===== src/rtl/led_bank_arbiter.sv =====
// Round-robin arbiter sharing one LED bank between three pattern requesters.
// Each grant holds a captured pattern for a frozen cycle count, then leaves one dark cycle.
module led_bank_arbiter #(
  parameter int LED_W  = 3,
  parameter int HOLD_W = 16
) (
  input  logic                 sys_clk,
  input  logic                 sys_rst_n,
  input  logic [2:0]           req,
  input  logic [3*LED_W-1:0]   pattern,
  input  logic [HOLD_W-1:0]    hold_cycles,
  output logic [2:0]           gnt,
  output logic [2:0]           done,
  output logic [LED_W-1:0]     led,
  output logic                 busy
);

  typedef enum logic [1:0] {
    IDLE = 2'd0,
    HOLD = 2'd1,
    GAP  = 2'd2
  } state_e;

  state_e              state_q, state_d;
  logic [HOLD_W-1:0]   cnt_q, cnt_d;
  logic [1:0]          last_q, last_d;
  logic [2:0]          gnt_q, gnt_d;
  logic [2:0]          done_q, done_d;
  logic [LED_W-1:0]    led_q, led_d;
  logic                busy_q, busy_d;

  logic [1:0]          pick;
  logic                pick_vld;
  logic                owner_req;
  int                  idx;

  // Scan downwards so the candidate closest after last_q is assigned last and wins.
  always_comb begin
    pick     = 2'd0;
    pick_vld = 1'b0;
    idx      = 0;
    for (int k = 3; k >= 1; k--) begin
      idx = (int'(last_q) + k) % 3;
      if (req[idx]) begin
        pick     = idx[1:0];
        pick_vld = 1'b1;
      end
    end
  end

  // The current owner is identified by the registered one-hot grant itself.
  assign owner_req = |(req & gnt_q);

  always_comb begin
    // NOTE: every signal gets a default first so no path leaves it unassigned (no latches).
    state_d = state_q;
    cnt_d   = cnt_q;
    last_d  = last_q;
    gnt_d   = gnt_q;
    led_d   = led_q;
    done_d  = '0;

    case (state_q)
      IDLE, GAP: begin
        gnt_d   = '0;
        led_d   = '0;
        state_d = IDLE;
        if (pick_vld) begin
          state_d = HOLD;
          gnt_d   = 3'b001 << pick;
          led_d   = pattern[LED_W*pick +: LED_W];
          cnt_d   = (hold_cycles == '0) ? '0 : hold_cycles - HOLD_W'(1);
          last_d  = pick;
        end
      end
      HOLD: begin
        if (!owner_req) begin
          state_d = GAP;
          gnt_d   = '0;
          led_d   = '0;
        end else if (cnt_q == '0) begin
          state_d = GAP;
          gnt_d   = '0;
          led_d   = '0;
          done_d  = gnt_q;
        end else begin
          cnt_d = cnt_q - HOLD_W'(1);
        end
      end
      default: begin
        state_d = IDLE;
        gnt_d   = '0;
        led_d   = '0;
      end
    endcase

    busy_d = (state_d != IDLE);
  end

  // NOTE: state registers use non-blocking assignments so all flops update together at the edge.
  always_ff @(posedge sys_clk or negedge sys_rst_n) begin
    // NOTE: asynchronous reset clears everything at once; last_q=2 gives requester 0 first turn.
    if (!sys_rst_n) begin
      state_q <= IDLE;
      cnt_q   <= '0;
      last_q  <= 2'd2;
      gnt_q   <= '0;
      done_q  <= '0;
      led_q   <= '0;
      busy_q  <= 1'b0;
    end else begin
      state_q <= state_d;
      cnt_q   <= cnt_d;
      last_q  <= last_d;
      gnt_q   <= gnt_d;
      done_q  <= done_d;
      led_q   <= led_d;
      busy_q  <= busy_d;
    end
  end

  assign gnt  = gnt_q;
  assign done = done_q;
  assign led  = led_q;
  assign busy = busy_q;

endmodule

===== config.mk =====
export PLATFORM = ihp-sg13g2
export DESIGN_NAME = led_bank_arbiter
export DESIGN_NICKNAME = d
export VERILOG_FILES = /design/src/rtl/led_bank_arbiter.sv
export SDC_FILE = /design/constraint.sdc
export NUM_CORES = 1
export LEC_CHECK = 0
export BUFFER_PORTS_ARGS = -buffer_cell sg13g2_buf_2
export CAP_MARGIN = 20
export CELL_PAD_IN_SITES_DETAIL_PLACEMENT = 1
export CELL_PAD_IN_SITES_GLOBAL_PLACEMENT = 2
export CORE_MARGIN = 24
export CORE_UTILIZATION = 39
export DETAILED_ROUTE_END_ITERATION = 16
export PLACE_DENSITY_LB_ADDON = 0.12
export SKIP_LAST_GASP = 1
export SLEW_MARGIN = 10
export SYNTH_ARGS = -nofsm -noshare
export SYNTH_HDL_FRONTEND = slang
export SYNTH_SLANG_ARGS = --single-unit

===== constraint.sdc =====
create_clock -name sys_clk -period 2.4 [get_ports sys_clk]
set_input_delay 0 -clock sys_clk [delete_from_list [all_inputs] [get_ports sys_clk]]
set_output_delay 0 -clock sys_clk [all_outputs]
set_load 0.02 [all_outputs]

Word-level counts from Yosys, hierarchy flattened
Index checks and enable logic that the tools add are counted.
{"block": "word_totals", "reg_bits": 30, "latch_bits": 0, "mem_bits_rw": 0, "mem_bits_ro": 0, "in_bits": 30, "output_inout_bits": 10, "wordCells": 70, "n_memories": 0}
{"block": "op_classes", "addsub": 5, "multipliers": 1, "div_mod_pow": 3, "magnitude_cmp": 3, "eq_ne": 6, "shifts": 2, "n_mux": 33, "bitwise": 1, "reduce_logical": 9}
{"cell": "< comparator 32 x 4 -> 1 bit, second input constant", "count": 3}
{"cell": "modulo 32 x 3 -> 32 bit, second input constant", "count": 3}
{"cell": "2-to-1 mux 16 bit", "count": 4}
{"cell": "zero test 16 bit", "count": 2}
{"cell": "one-hot mux 16 bit (2 select lines)", "count": 1}
{"cell": "subtractor 16 x 1 -> 16 bit, second input constant", "count": 2}
{"cell": "2-to-1 mux 3 bit", "count": 7}
{"cell": "one-hot mux 3 bit (2 select lines)", "count": 2}
{"cell": "2-to-1 mux 1 bit", "count": 10}
{"cell": "2-to-1 mux 2 bit", "count": 5}
{"cell": "indexed part select 9 x 5 -> 3 bit", "count": 1}
{"cell": "adder 2 x 2 -> 3 bit, second input constant", "count": 2}
{"cell": "binary-select mux 1 bit (select 2 bit)", "count": 3}
{"cell": "!= test 2 bit, second input constant", "count": 3}
{"cell": "multiplier 2 x 2 -> 4 bit, first input constant", "count": 1}
{"cell": "one-hot mux 2 bit (2 select lines)", "count": 1}
{"cell": "AND reduction 4 bit", "count": 1}
{"cell": "nonzero test 2 bit", "count": 2}
{"cell": "adder 2 x 1 -> 3 bit, second input constant", "count": 1}
{"cell": "bitwise AND 3 bit", "count": 1}
{"cell": "!= test 3 bit, second input constant", "count": 1}
{"cell": "OR reduction 3 bit", "count": 1}
{"cell": "left shift 1 x 2 -> 3 bit, first input constant", "count": 1}
{"cell": "== test 2 x 1 -> 1 bit, second input constant", "count": 1}
{"cell": "4 further kinds", "count": 4}

Longest topological paths before layout
Gate-level depths: netlist of run 1.
{"block": "logic_depth", "depth_word": 12, "ltp_mapped": 8, "mapped_depth_nobuf": 7}

Worst setup path after synthesis of run 1
No wires, ideal clock.
{"block": "synth_timing", "path_type": "register -> register", "from": "register cnt_q[2]", "to": "register cnt_q[2]", "setup_time_ns": 0.128, "t_arrival_ns": 1.119, "required_time_ns": 2.272, "slack_ns": 1.152, "path_stages_with_launch": 9, "path_buffers": 1, "synth_period_minus_slack_ns": 1.248, "cell_sequence": "dfrbpq_1 or4_1 nor4_2 a21oi_2 nor2_2 inv_4 buf_4 a21o_1 o21ai_1"}
{"block": "synth_between", "elab_chain_cells": 4, "elab_cells_between_ends": 7, "classes_between": "add/sub: 1; eq/ne: 1; mux: 3; reduce/logical: 2"}
{"element": "start: declaration", "line_no": "25", "source": "logic [HOLD_W-1:0] cnt_q, cnt_d;"}
{"element": "start signal: assignment", "line_no": "113", "source": "cnt_q <= cnt_d;"}
{"element": "subtractor 16 x 1 -> 16 bit", "line_no": "87", "source": "cnt_d = cnt_q - HOLD_W'(1);"}
{"element": "2-to-1 mux 16 bit", "line_no": "81", "source": "end else if (cnt_q == '0) begin"}
{"element": "2-to-1 mux 16 bit", "line_no": "77", "source": "if (!owner_req) begin"}
{"element": "one-hot mux 16 bit (2 select lines)", "line_no": "63", "source": "case (state_q)"}
Parallel ways exist; a longest one is shown, timed or not. The select of a mux whose other input is x is not followed.
A chain may end at the register's enable or synchronous reset.

Worst setup path after layout of run 1
{"block": "layout_timing", "from": "register cnt_q[0]", "to": "register cnt_q[5]"}
The elaborated chain is that of the path after synthesis.

==> results.md, run 1 <==
* Fill cells at roughly 630
* H-tree levels at 3
* Die Area at just over 0.02 sq mm
* Pwr per Cell Area at between 500 and 600 mW/mm^2
* Antenna Violating Nets Remaining at 0
* Clk slew on worst S/H paths at 0.04 ns
* Cell internal pwr at roughly 1400 uW
* Residual DRC count at 0
* Final clock period utilization by the worst path at 0.708
* Clk pwr share at 0.127
* CTS tree: built
* Max VDD drop at around 4.5 mV
* Routed wl Metal4 at approximately 98 um
* Sequential fraction of the synthesis area at 0.414
* Worst Skew at roughly 0.0074 ns
* Crit path DAT at ~1.8 ns
* Top_reg_cell synth: dfrbpq_1
* Worst Hold Class: in2reg
* Synthesized net count at 271
* DP HPWL at 6670 um
* Register share of total power at 0.511
* Die Y at approximately 140 um
* Vias in the first global route at 2117
* Critical Path End Type: register
* Drt initial violations at about 120
* First-pass GRT wire length at ~13000 um
* Worst slew margin at 0.837
* Comb power frac at 0.362
* Via count at about 1900
* WL Metal2 at 4310 um
* Diode count at 0
* Layout area overhead at 15.5%
* Initial antenna violation count at 0
* Net Sw Frac at 0.332
* Cts repair resizes at 0
* Mapped Cells at ~240
* Core Area at between 0.008 and 0.009 sq mm
* Leakage power at about 0.27 uW
* Layout cell share with drive strength beyond 1 at 0.178
* Synth cell types at 31
* Top Metal Used: Metal4
* Detailed Route WL at roughly 8400 um
* Fin crit period at roughly 1.7 ns
* Total grt overflow at 0
* Clock tree buffer depth at 2
* PortBufs at 39
* Root Buffer: buf_4
* # setup viols final at 0
* Die Wd at between 100 and 150 um
* Status: finished, final reports clean
* IO Count at 40
* Cts bufs inserted at 9
* Wirelength per Cell at between 20 and 30 um
* Final setup margin at 0.701 ns
* Pin count of the biggest net entering global routing at 9
* WHS at roughly 0.011 ns
* Final hold viol count at 0
* Tap Count at 0
* Mean Syn Cell Area at roughly 15 sq um
* Crit start category: register
* Metal3 wire length at between 3000 and 4000 um
* Max-fanout violation count at 0
* Area of the multi-input gates at about 0.0019 sq mm
* Sw Pwr at between 600 and 700 uW
* Critical Path RT at roughly 2.5 ns
* Clock Latency Late Sink at ~0.22 ns
* Crit Path Class: reg2reg
* Post-synth design cell area at approximately 0.0036 sq mm
* Total Routing Usage GR at 0.0593
* Final net count at ~330
* FF+latch count, synth at 30
* Worst-Margin Slew at about 0.41 ns
* Clock sink total at 30
* Worst slack, placed at about 0.74 ns
* Initial Util at 0.412
* RD Place Congestion at about 0.49
* Fmax at around 600 MHz
* Yosys Warn Count at 1
* Max-cap violations at 0
* RSZ-0062 raised after global routing: false
* FF/Latch Area at 0.00147 sq mm
* Crit Path Max Fanout at 8
* Router iterations before antenna repair at 4
* Slew Viols, Final at 0
* Number of placement rows at 24
* Setup_tns at 0 ns
* Vias per inst at 6.31
==> power groups by stage <==
stage	Combinational, uW	Sequential, uW	Clock, uW
6_report	761	1070	268
5_1_grt	857	1090	297
4_1_cts	765	1070	274
3_5_place_dp	756	1080	0
3_3_place_gp	760	1080	0
2_1_floorplan	521	1070	0
==> flip-flops by register name (all words and copies together), names as in the netlist <==
| name | count |
|---|---|
| gnt | 3 |
| led | 3 |
| done | 3 |
| last_q | 2 |
| state_q | 2 |
| busy | 1 |
| cnt_q | 16 |
==> cells by family (layout without fill, tap and decap cells) <==
group / Yosys count / in the layout / share of synthesized area
flip-flops: 30 / 30 / 0.414
buffers and inverters: 33 / 90 / 0.0633
XOR/XNOR: 7 / 7 / 0.0286
multiplexers: 4 / 4 / 0.0204
AND/OR/NAND/NOR: 94 / 94 / 0.252
AO/OA/AOI/OAI: 73 / 73 / 0.222
==> synthesized netlist by cell type, drive strengths merged (4+ instances only) <==
master / number / area [sq um]
a221oi: 5 / 72.6
nor3: 12 / 109
a21o: 21 / 267
or4: 4 / 58.1
nand2b: 7 / 63.5
inv: 24 / 136
nand3: 8 / 72.6
dfrbpq: 30 / 1470
a21oi: 14 / 132
o21ai: 23 / 209
nand2: 14 / 102
a22oi: 10 / 108
nor4: 9 / 120
nand4: 4 / 43.5
or3: 4 / 50.8
xor2: 4 / 58.1
and2: 9 / 81.6
mux2: 4 / 72.6
nor2: 15 / 112
buf: 9 / 88.9
==> critical path, cell delays in order (launching register included) <==
cell and delay (ns):
dfrbpq_1 0.25, or4_1 0.23, nor4_2 0.20, a21oi_2 0.12
nor2_2 0.22, inv_4 0.08, buf_1 0.15, buf_1 0.15
a21o_1 0.13, o21ai_1 0.04
==> cells in the final DEF, fill, tap and decap left out <==
cell,netlist,layout
a21oi_1,13,13
nor4_1,7,7
xor2_1,4,4
inv_1,23,25
nand4_1,4,4
a221oi_1,5,5
buf_4,3,9
and3_1,1,1
nand2b_1,7,7
or3_1,4,4
o21ai_1,23,23
nand3_1,8,8
nor2b_1,3,3
inv_4,1,1
nor4_2,2,2
a21o_1,21,21
and4_1,1,1
nand2_1,14,14
nor3_1,12,12
and2_1,9,9
or2_1,3,3
buf_2,1,39
nor2_2,1,1
nor2_1,14,14
a21oi_2,1,1
dlygate4sd3_1,0,3
xnor2_1,3,3
mux2_1,4,4
buf_1,5,13
a22oi_1,10,10
or4_1,4,4
dfrbpq_1,30,30
==> per-stage QoR <==
stage,power (uW),area (sq um),utilization,cells
2_1_floorplan,1600,3550,-,241
3_3_place_gp,1840,3910,0.454,284
3_5_place_dp,1840,3910,0.454,284
4_1_cts,2110,4090,0.474,297
5_1_grt,2250,4100,0.476,298
6_report,2100,4100,0.476,298
==> metal layers <==
layer / track usage / up-vias
Metal1: - / 994
Metal3: 0.0980 / 15
Metal2: 0.145 / 872
Metal4: 0 / 0
Metal5: 0 / -
==> final timing paths <==
check	from	to	slack (ns)	cells past startpoint
worst max-delay path	cnt_q[0]	cnt_q[5]	0.70	9
worst min-delay path	pattern[8]	led[2]	0.01	3
worst max register to register	cnt_q[0]	cnt_q[5]	0.70	9
worst min register to register	led[1]	led[1]	0.29	2
max in group asynchronous	sys_rst_n	cnt_q[14]	1.90	3
min in group asynchronous	sys_rst_n	gnt[2]	0.18	2
==> area by class of cell <==
cell class	count	share of cell area
multi-input cells	178	0.453
flip-flops and latches	30	0.358
repair buffers	55	0.121
inverters	24	0.0332
clock buffers	9	0.0318
clock inverters	2	0.00265
==> timing repair <==
item,CTS,global route
hold buffers,2,1
setup buffers,0,0
endpoints found under the hold margin,2,1
No activity file was read; power rests on OpenSTA's default activity.
==> run 2, diff against run 1 <==
- CORE_UTILIZATION: 39 -> 32
- clock period: 2.4 -> 1.5 ns (I/O delays scaled with it)
==> run 2 against run 1 <==
Power up 63%. Critical path depth is 1 lower. Via count increased by 4.9%. Count of clock-buffer cells in the layout did not move. Cell area increased by 1.9%. Clock skew down 0.0022 ns. Largest cell class unchanged. Largest power group unchanged. Highest routed layer is now Metal5.
==> results.md, run 2 (synthesized netlist as in run 1, its figures left out) <==
* Status: finished, final reports clean
* Post-Layout Inst Area at between 0.004 and 0.005 sq mm
* Flop-to-flop setup slack at approximately 0.13 ns
* Crit. Startpoint: cnt_q[1]
* Antenna Violating Nets Remaining at 0
* Total grt overflow at 0
* Initial Util at 0.331
* First-pass GRT wire length at approximately 14000 um
* Wirelength per Cell at around 28 um
* Leakage power at just under 0.4 uW
* Most common cell after layout, fill and taps aside: buf_2
* Crit Path Class: reg2reg
* Max-fanout violation count at 0
* Diode count at 0
* Die Wd at between 150 and 200 um
* Crit path cell chain: or4_1 > nor4_2 > a21oi_2 > nor2_2 > inv_4 > buf_1 > a21oi_1 > a21o_1
* Most used routing layer: Metal2
* Most flops, register: cnt_q
* Core Area at 0.0107 sq mm
* Buffer count from post-CTS setup fixing at 0
* Tap Count at 0
* Final hold viol count at 0
* Worst Hold Path EP: cnt_q[15]
* Clock Latency Late Sink at ~0.22 ns
* Cts repair resizes at 0
* Setup_tns at 0 ns
* Clock sink total at 30
* Most frequent cells in the layout: buf_2, dfrbpq_1, buf_1, inv_1, o21ai_1
* Max reg flops at 16
* Router iterations before antenna repair at 4
* Cts bufs inserted at 9
* Hold path start: hold_cycles[15]
* Fin crit period at about 1.4 ns
* Critical Path RT at about 1.6 ns
* Number of placement rows at 27
* Pwr per Cell Area at approximately 820 mW/mm^2
* Die Y at between 150 and 200 um
* Crit start category: register
* Reg2Reg Depth at 8
* Drt initial violations at a little under 80
* Pin count of the biggest net entering global routing at 9
* Clock tree buffer depth at 2
* Worst slew margin at 0.860
* Worst Hold Class: in2reg
* RD Place Congestion at roughly 0.50
* RSZ-0062 raised after global routing: false
* # setup viols final at 0
* Initial antenna violation count at 0
* Worst Skew at 0.00520 ns
* Max-cap violations at 0
* Crit-path slowest cell: or4_1
* Reg-to-Reg End: cnt_q[7]
* Metal3 GRT Util at 0.0912
* Residual DRC count at 0
* DP HPWL at a little over 7000 um
* Via count at between 1500 and 2000
* Overall power at ~3400 uW
* WHS at between 0.006 and 0.007 ns
* Worst-Margin Slew at 0.352 ns
* Critical Path End Type: register
* Hold path depth at 3
* Final net count at 340
* Max incr delay on CP at roughly 0.25 ns
* Layout area overhead at 17.7%
* Metal4 usage at 0
* GR Util Metal2 at 0.125
* Final clock period utilization by the worst path at 0.914
* IO Count at 40
* Worst R2R Start: cnt_q[1]
* Fmax at 730 MHz
* Max VDD drop at between 3 and 4 mV
* Detailed Route WL at between 8000 and 9000 um
* Vias per inst at between 6 and 7
* Root Buffer: buf_4
* PortBufs at 39
* H-tree levels at 3
* Slew Viols, Final at 0
* Layout cell share with drive strength beyond 1 at 0.171
* Hold buffers post-CTS at 2
* CTS tree: built
* Clk slew on worst S/H paths at around 0.040 ns
* Crit path DAT at roughly 1.5 ns
* Post-DP Area at 0.00401 sq mm
* Die Area at around 0.024 sq mm
* Crit Path Max Fanout at 6
* Total Routing Usage GR at 0.0531
* Vias in the first global route at 2202
-- run 2: per-stage QoR --
stage,setup slack (ns),std cells,utilization
CTS,0.137,310,0.390
finish,0.130,310,0.390
global placement,0.196,297,0.373
floorplan,0.252,241,-
detailed placement,0.157,297,0.373
global route,0.00623,310,0.390
-- run 2: worst max-delay path by stage --
stage | depth (start not counted) | endpoint
after floorplan | 8 | cnt_q[2]
after global placement | 8 | cnt_q[3]
after detailed placement | 8 | cnt_q[7]
after CTS | 8 | cnt_q[2]
after global routing | 8 | cnt_q[11]
final | 8 | cnt_q[7]
-- run 2: critical path: cells and delay by family (launching register included) --
kind | cells | cell delay, ns
flip-flops | 1 | 0.23
buffers and inverters | 2 | 0.16
AND/OR/NAND/NOR | 3 | 0.54
AO/OA/AOI/OAI | 3 | 0.32
-- run 2: routing by layer --
metal / routed length, um / share of wire
Metal5: 3 / 0.00034
Metal2: 4500 / 0.51
Metal3: 4270 / 0.48
Metal4: 59 / 0.0067
-- run 2: final cells by class --
class                   instances  area (sq um)
flip-flops and latches         30          1470
clock buffers                   9           131
inverters                      24           136
clock inverters                 2          10.9
multi-input cells             178          1860
repair buffers                 67           575
fillers                       798          6550
-- run 2: report_power, final --
| part | switching [uW] | internal [uW] | total [uW] |
|---|---|---|---|
| registers | 171 | 1550 | 1720 |
| logic | 787 | 510 | 1300 |
| clock network | 194 | 223 | 417 |
| total | 1150 | 2280 | 3430 |
==> run 3, diff against run 2 <==
- RECOVER_POWER: unset -> 100
- SETUP_SLACK_MARGIN: unset -> 0.3
==> run 3 against run 2 <==
First-iteration DRC count increased by 8.9%. Cell count increased by 6.8%. Power increased by 5.9%. Maximum frequency increased by 7.3%. Wire length increased by 4.7%. Combinational power increased by 11%. Via count increased by 0.56%. Non-clock buffer count increased by 16. Largest cell class unchanged. Largest power group unchanged.
==> results.md, run 3 (synthesized netlist as in run 1, its figures left out) <==
* Worst Skew at 0.00837 ns
* Layout area overhead at 24.3%
* Setup_tns at 0 ns
* Leakage power at just under 0.4 uW
* Die Y at 153 um
* Total Routing Usage GR at 0.0538
* Initial Util at 0.331
* Routed wl Metal4 at 100 um
* Pwr per Cell Area at between 800 and 900 mW/mm^2
* Max-fanout violation count at 0
* Slew Viols, Final at 0
* Layout cell share with drive strength beyond 1 at 0.166
* Clock tree buffer depth at 2
* RD Place Congestion at between 0.4 and 0.5
* Register share of total power at 0.471
* Vias in the first global route at approximately 2200
* Die Area at roughly 0.024 sq mm
* Drt initial violations at 86
* Sw Pwr at roughly 1200 uW
* WHS at approximately 0.072 ns
* Metal3 wire length at 4020 um
* H-tree levels at 3
* Worst Hold Class: in2reg
* Comb power frac at 0.397
* CTS tree: built
* Overall power at approximately 3600 uW
* Status: finished, final reports clean
* Total grt overflow at 0
* PortBufs at 39
* Max reg flops at 16
* Crit start category: register
* Crit path DAT at approximately 1.4 ns
* Fmax at 783 MHz
* Most frequent cells in the layout: buf_1, buf_2, dfrbpq_1, inv_1, o21ai_1
* WL Metal2 at around 5100 um
* Detailed Route WL at roughly 9000 um
* Fin crit period at 1.28 ns
* Vias per inst at approximately 6.0
* Worst-Margin Slew at between 0.2 and 0.3 ns
* Antenna Violating Nets Remaining at 0
* Via count at ~2000
* Core Area at 0.0107 sq mm
* Crit path cell chain: or4_1 > nor4_2 > a21oi_1 > buf_1 > buf_1 > a221oi_1 > a21oi_1
* Worst slew margin at 0.897
* Diode count at 0
* Most flops, register: cnt_q
* Critical Path End Type: register
* Cts bufs inserted at 9
* Max-cap violations at 0
* Die Wd at about 150 um
* # setup viols final at 0
* Tap Count at 0
* Critical Path RT at about 1.6 ns
* Clk slew on worst S/H paths at about 0.04 ns
* Fill cells at 793
* Crit-path slowest cell: or4_1
* Initial antenna violation count at 0
* Max VDD drop at slightly below 7 mV
* Clock Latency Late Sink at 0.22 ns
* Max incr delay on CP at 0.23 ns
* Crit Path Class: reg2reg
* IO Count at 40
* DP HPWL at between 7000 and 8000 um
* Crit Path Max Fanout at 8
* RSZ-0062 raised after global routing: true
* Most common cell after layout, fill and taps aside: buf_1
* Final net count at ~360
* Clock sink total at 30
* Number of placement rows at 27
* First-pass GRT wire length at between 10000 and 15000 um
* Router iterations before antenna repair at 4
* Wirelength per Cell at 27.9 um
* Pin count of the biggest net entering global routing at 9
* Residual DRC count at 0
* Final hold viol count at 0
* Final clock period utilization by the worst path at 0.852
* Clk pwr share at 0.133
* Root Buffer: buf_4
* Final core utilization at 0.412
* Net Sw Frac at 0.329
* Cell internal pwr at 2440 uW
-- run 3: power groups by stage --
stage	sequential (uW)	combinational, uW	clock (uW)
final	1710	1440	482
after global routing	1740	1620	536
after detailed placement	1730	1280	0
after floorplan	1720	850	0
after CTS	1720	1340	492
after global placement	1730	1280	0
-- run 3: final cells by class --
cell class / instances / area, sq um / share of cell area
inverters: 24 / 136 / 0.0308
clock inverters: 2 / 10.9 / 0.00247
repair buffers: 83 / 764 / 0.173
multi-input cells: 178 / 1860 / 0.422
clock buffers: 14 / 167 / 0.0378
flip-flops and latches: 30 / 1480 / 0.334
-- run 3: path summary, 6_finish.rpt --
| path | slack [ns] | cells after the start | from | end |
|---|---|---|---|---|
| worst min-delay path | 0.07 | 4 | req[2] | state_q[1] |
| min in group asynchronous | 0.09 | 1 | sys_rst_n | cnt_q[10] |
| worst max-delay path | 0.22 | 7 | cnt_q[1] | led[2] |
| worst min register to register | 0.29 | 2 | led[1] | led[1] |
| max in group asynchronous | 0.94 | 3 | sys_rst_n | led[2] |
| worst max register to register | 0.22 | 7 | cnt_q[1] | led[2] |
-- run 3: per-layer routing --
| layer | part of all wire | vias up | track usage |
|---|---|---|---|
| Metal5 | 0 | - | 0 |
| Metal4 | 0.011 | 0 | 0 |
| Metal3 | 0.43 | 19 | 0.0860 |
| Metal2 | 0.55 | 905 | 0.135 |
| Metal1 | - | 1061 | - |
-- run 3: worst max-delay path: cells and delay by family, from the launching register on --
family | cells | cell delay (ns)
buffers and inverters | 2 | 0.24
AO/OA/AOI/OAI | 3 | 0.31
AND/OR/NAND/NOR | 2 | 0.39
flip-flops | 1 | 0.20
-- run 3: what timing repair did --
action | in CTS | in global routing
pin swaps | 7 | 7
setup buffers | 7 | 10
setup endpoints to repair | 19 | 21
hold endpoints to repair | 4 | 0
gates resized for setup | 7 | 12
hold buffers | 4 | 0
-- run 3: through the flow --
| step | setup slack [ns] | instance area (sq um) | cells |
|---|---|---|---|
| finish | 0.223 | 4420 | 331 |
| global route | 0.118 | 4420 | 331 |
| CTS | 0.304 | 4310 | 321 |
| detailed placement | 0.176 | 4000 | 294 |
| global placement | 0.187 | 4000 | 294 |
| floorplan | 0.303 | 3570 | 241 |
